===== config.mk =====
export PLATFORM = ihp-sg13g2
export DESIGN_NAME = mem_arbiter
export DESIGN_NICKNAME = d
export VERILOG_FILES = /design/src/rtl/mem_arbiter.sv
export SDC_FILE = /design/constraint.sdc
export NUM_CORES = 1
export LEC_CHECK = 0
export ABC_AREA = 1
export BUFFER_PORTS_ARGS = -buffer_cell sg13g2_buf_2
export CAP_MARGIN = 20
export CORE_ASPECT_RATIO = 1.4
export CORE_MARGIN = 18
export CORE_UTILIZATION = 45
export CTS_BUF_LIST = sg13g2_buf_8
export DETAILED_ROUTE_END_ITERATION = 10
export GPL_TIMING_DRIVEN = 0
export PLACE_DENSITY = 0.84
export SYNTH_ARGS = -nofsm -noshare
export SYNTH_HDL_FRONTEND = slang
export SYNTH_SLANG_ARGS = --single-unit
export TNS_END_PERCENT = 100

===== constraint.sdc =====
create_clock -name clk -period 1.45 [get_ports clk]
set_input_delay 0.2175 -clock clk [delete_from_list [all_inputs] [get_ports clk]]
set_output_delay 0.2175 -clock clk [all_outputs]
set_load 0.02 [all_outputs]

===== src/rtl/mem_arbiter.sv =====
// Round-robin arbiter giving the single-ported main memory to the I-cache fill
// engine or the D-cache fill/writeback engine, one 4-word line burst at a time.
`timescale 1ns/1ps
module mem_arbiter #(
   parameter int WORDS   = 4,
   parameter int MEM_LAT = 2
) (
   input  logic        clk,
   input  logic        rst,
   input  logic        i_req,
   input  logic [15:0] i_addr,
   output logic        i_gnt,
   output logic        i_rvalid,
   output logic [15:0] i_rdata,
   output logic        i_done,
   input  logic        d_req,
   input  logic        d_wr,
   input  logic [15:0] d_addr,
   input  logic [15:0] d_wdata,
   output logic        d_gnt,
   output logic        d_rvalid,
   output logic [15:0] d_rdata,
   output logic        d_done,
   output logic [1:0]  word_idx,
   output logic        mem_rd,
   output logic        mem_wr,
   output logic [15:0] mem_addr,
   output logic [15:0] mem_wdata,
   input  logic [15:0] mem_rdata,
   output logic        busy
);

   typedef enum logic [1:0] {IDLE, ISSUE, DRAIN, DONE} state_t;
   localparam logic [1:0] LAST_IDX = 2'(WORDS - 1);

   state_t                  state;
   logic                    owner;       // 0 = I-cache, 1 = D-cache
   logic                    last_owner;
   logic                    wr;
   logic [12:0]             base;
   logic                    pick_d;
   logic [15:0]             pick_addr;
   logic [MEM_LAT-1:0]      rd_vld;
   logic [MEM_LAT-1:0][1:0] rd_idx;
   logic                    ret_vld;
   logic                    ret_last;
   logic                    unused_addr_bits;

   // D wins a tie unless it owned the previous burst
   assign pick_d    = d_req && (!i_req || !last_owner);
   assign pick_addr = pick_d ? d_addr : i_addr;
   assign ret_vld   = rd_vld[MEM_LAT-1];
   assign ret_last  = ret_vld && (rd_idx[MEM_LAT-1] == LAST_IDX);

   always_ff @(posedge clk or negedge rst) begin
      if (!rst) begin
         state      <= IDLE;
         owner      <= 1'b0;
         last_owner <= 1'b0;
         wr         <= 1'b0;
         base       <= '0;
         word_idx   <= '0;
         mem_rd     <= 1'b0;
         mem_wr     <= 1'b0;
         mem_addr   <= '0;
         i_gnt      <= 1'b0;
         d_gnt      <= 1'b0;
         i_done     <= 1'b0;
         d_done     <= 1'b0;
         busy       <= 1'b0;
      end else begin
         case (state)
            IDLE: if (i_req || d_req) begin
               state      <= ISSUE;
               owner      <= pick_d;
               last_owner <= pick_d;
               wr         <= pick_d && d_wr;
               base       <= pick_addr[15:3];
               word_idx   <= '0;
               mem_rd     <= !(pick_d && d_wr);
               mem_wr     <= pick_d && d_wr;
               mem_addr   <= {pick_addr[15:3], 3'b000};
               i_gnt      <= !pick_d;
               d_gnt      <= pick_d;
               busy       <= 1'b1;
            end
            ISSUE: if (word_idx == LAST_IDX) begin
               mem_rd   <= 1'b0;
               mem_wr   <= 1'b0;
               mem_addr <= '0;
               word_idx <= '0;
               if (wr) begin
                  state  <= DONE;
                  i_done <= !owner;
                  d_done <= owner;
               end else begin
                  state  <= DRAIN;
               end
            end else begin
               word_idx <= word_idx + 2'd1;
               mem_addr <= {base, word_idx + 2'd1, 1'b0};
            end
            DRAIN: if (ret_last) begin
               state  <= DONE;
               i_done <= !owner;
               d_done <= owner;
            end
            DONE: begin
               state  <= IDLE;
               i_gnt  <= 1'b0;
               d_gnt  <= 1'b0;
               i_done <= 1'b0;
               d_done <= 1'b0;
               busy   <= 1'b0;
            end
            default: state <= IDLE;
         endcase
      end
   end

   // Read-return tracker: each issued read walks MEM_LAT stages with its word index
   always_ff @(posedge clk or negedge rst) begin
      if (!rst) begin
         rd_vld <= '0;
         rd_idx <= '0;
      end else begin
         rd_vld[0] <= mem_rd;
         rd_idx[0] <= word_idx;
         for (int s = 1; s < MEM_LAT; s++) begin
            rd_vld[s] <= rd_vld[s-1];
            rd_idx[s] <= rd_idx[s-1];
         end
      end
   end

   assign i_rvalid  = ret_vld && !owner;
   assign d_rvalid  = ret_vld && owner;
   assign i_rdata   = i_rvalid ? mem_rdata : '0;
   assign d_rdata   = d_rvalid ? mem_rdata : '0;
   assign mem_wdata = mem_wr ? d_wdata : '0;

   assign unused_addr_bits = ^{i_addr[2:0], d_addr[2:0]};

endmodule


==> results_dict.tcl <==
set metrics [dict create \
    cts_max_level 3 \
    maxCapViolCount 0 \
    final.setup_skew_ns 0.00362 \
    critPathCaptureType "primary output" \
    fin_crit_sh_pct 89.7 \
    r2r-start "state[1]" \
    cts-buffers-inserted 9 \
    syn_area_per_cell_um2 12.7 \
    worstPathCellList "inv_1 -> nand2_2 -> buf_1 -> buf_1 -> nor2_1 -> buf_2" \
    worst_skew_pair_latency_ns 0.17 \
    area_growth_syn_to_layout_pct 35.1 \
    fp.dieH_um 156 \
    final_layout_size_suffix_gt1_share_pct 30.8 \
    grt.overflow.total 0 \
    synth.distinct_cells 17 \
    cts_tree "built" \
    yosys_warning_count 1 \
    pin_count 144 \
    gpl.final_weighted_congestion 0.536 \
    grt_first_pass_wirelength_mm 18.0 \
    dpl.hpwl_mm 10.0 \
    hold_violations 0 \
    grt_use_total_pct 8.55 \
    detailedRoute.firstIterationViolations 188 \
    post-route-min-period_ns 1.30 \
    grt_max_degree 9 \
    post-route-worst-setup-slack_ns 0.150 \
    num_antenna_cells 0 \
    synth.top_cells.by_area "sg13g2_dfrbpq_1 48%, sg13g2_nor2_1 12%, sg13g2_inv_1 9.9%" \
    achievable-frequency_mhz 769 \
    critPathBufInv 4 \
    detailed_routing_iteration_count_for_the_pre_antenna_repair_pass 4 \
    postSynthRegisterBits 45 \
    die_w_um 122 \
    setup_total_negative_slack_ns 0 \
    design_power_total_w 0.00576 \
    drv_fanout 0 \
    grt_antenna_before_repair 0 \
    ys_seq_area_share_pct 47.8 \
    netlist_area_um2 4610 \
    synth_top_area_share_pct 47.8 \
    placement.io_buffers 136 \
    finalNetCount 600 \
    worst_ir_drop_vdd_mv 13.0 \
    critical_path_rt_ns 1.23 \
    crit_path_start_kind "flop" \
    critPathLaunch "last_owner" \
    initial_utilization_pct 46.3 \
    hold_buf_cts 0 \
    tap-cell-count 0 \
    criticalPathCategory "flop to primary output" \
    report.final.slew_viol_count 0 \
    cellPowerDensity_nw_per_um2 925 \
    core.rowCount 31 \
    wl_per_cell_um 22.4 \
    cts.sink_count 45 \
    cp_slowest_cell "sg13g2_dfrbpq_1" \
    clkTransAtPathRegs_ns 0.03 \
    worst_slew_margin_pct 90.5 \
    post_route_antenna_net_violation_count 0 \
    detail_route.vias_per_cell 5.18 \
    syn_inst 363 \
    synth.largest_area_cell "sg13g2_dfrbpq_1" \
    post_cts_resize_count 0 \
    dieArea_um2 18900 \
    clockBufferDepth 2 \
    worst-path-max-fanout 8 \
    hp-class "flop to flop" \
    finalSetupViolCount 0 \
    worst_path_largest_cell_delay_ns 0.21 \
    timing.critical_path.max_delay_family "buffers and inverters" \
    route.vias.total 2754 \
    synthesis.nets 432 \
    rsz0062_at_grt "no" \
    worst_pin_slew_ns 0.238 \
    leakagePower_nw 272 \
    pre_cts_slack_ns 0.216 \
    worst_hold_startpoint "rd_idx[1]" \
    worst_path_most_repeated_cell "sg13g2_buf_1" \
    drc 0 \
    ctsRootBufferMaster "sg13g2_buf_8" \
    worstPathArrival_ns 1.08 \
    via_count_of_the_first_global_routing_pass 2697 \
    setup_fix_bufs_post_cts 0 \
    result_of_the_run "finished clean" \
    fp.coreArea_um2 9960 \
    drt_wl_total_mm 11.9 \
]
==> kinds of logic after synthesis <==
kind of cell    Yosys count  share of synthesized area [%]
simple gates            177                           30.4
buf+inv                 102                           14.1
flops                    45                           47.8
compound gates           38                           7.55
other cells               1                          0.157
==> metrics by stage <==
stage	hold slack, ns	std cells	utilization, %	instance area, µm²
after floorplan	0.184	363	-	4610
after global placement	0.185	499	58.7	5850
after detailed placement	0.186	520	60.3	6000
after CTS	0.193	532	62.6	6230
after global routing	0.195	532	62.6	6230
final	0.192	532	62.6	6230
==> cells in the mapped netlist, drive strengths merged <==
master  count
a21o        1
o21ai      19
dfrbpq     45
buf        17
nand2b      1
a21oi      18
nor2       82
tielo       1
nand2      48
inv        85
nand3      46
==> where the power goes <==
part | internal (W) | switching [W] | total, W
combinational | 0.000868 | 0.00142 | 0.00228
clock | 0.000462 | 0.000303 | 0.000765
sequential | 0.00253 | 0.000184 | 0.00272
total | 0.00386 | 0.00190 | 0.00576
==> sequential cells by signal (all words and copies together), names as in the netlist <==
name,count
mem_addr,14
mem_rd,1
mem_wr,1
i_gnt,1
wr,1
state,2
last_owner,1
rd_idx,4
rd_vld,2
d_done,1
i_done,1
word_idx,1
d_gnt,1
busy,1
base,13
==> final timing paths <==
| kind | end | slack, ns | cells after the start |
|---|---|---|---|
| hold reg to reg | rd_idx[3] | 0.19 | 0 |
| max in group asynchronous | mem_addr[10] | 0.79 | 3 |
| setup / recovery | i_rdata[9] | 0.15 | 6 |
| setup reg to reg | mem_addr[13] | 0.27 | 8 |
| hold / removal | rd_idx[3] | 0.19 | 0 |
| min in group asynchronous | mem_addr[9] | 0.36 | 2 |
==> area by class of cell <==
type | instances | area [µm²]
multi-input cells | 215 | 1750
inverters | 85 | 468
clock inverters | 3 | 16.3
flip-flops and latches | 45 | 2200
plain buffers | 17 | 183
tie cells | 1 | 7.26
repair buffers | 157 | 1390
fillers | 536 | 3720
clock buffers | 9 | 212
==> layout by cell type, fill, tap and decap left out, types with 3 or more instances in the layout <==
master           netlist  final
sg13g2_nand2_2         4      5
sg13g2_dfrbpq_1       45     45
sg13g2_buf_1           9     30
sg13g2_nor2_2          5      5
sg13g2_nand3_1        46     46
sg13g2_buf_2           3    139
sg13g2_o21ai_1        19     19
sg13g2_nor2_1         77     77
sg13g2_nand2_1        44     43
sg13g2_a21oi_1        18     18
sg13g2_inv_1          84     87
sg13g2_buf_8           2     11
sg13g2_buf_4           3      3
==> worst reg2reg max path, delay by kind of cell, from the launching register on <==
family	cells	stage delay [ns]
simple gates	4	0.35
buf+inv	3	0.37
compound gates	1	0.09
flops	1	0.25
==> routing by layer <==
metal   vias to the layer above  wire, µm  GRT usage [%]
Metal3                       73      5920           14.2
Metal2                     1211      5580           20.6
Metal4                        2       391              0
Metal5                        -         7              0
Metal1                     1468         -              -
No activity file was read; power rests on OpenSTA's default activity.
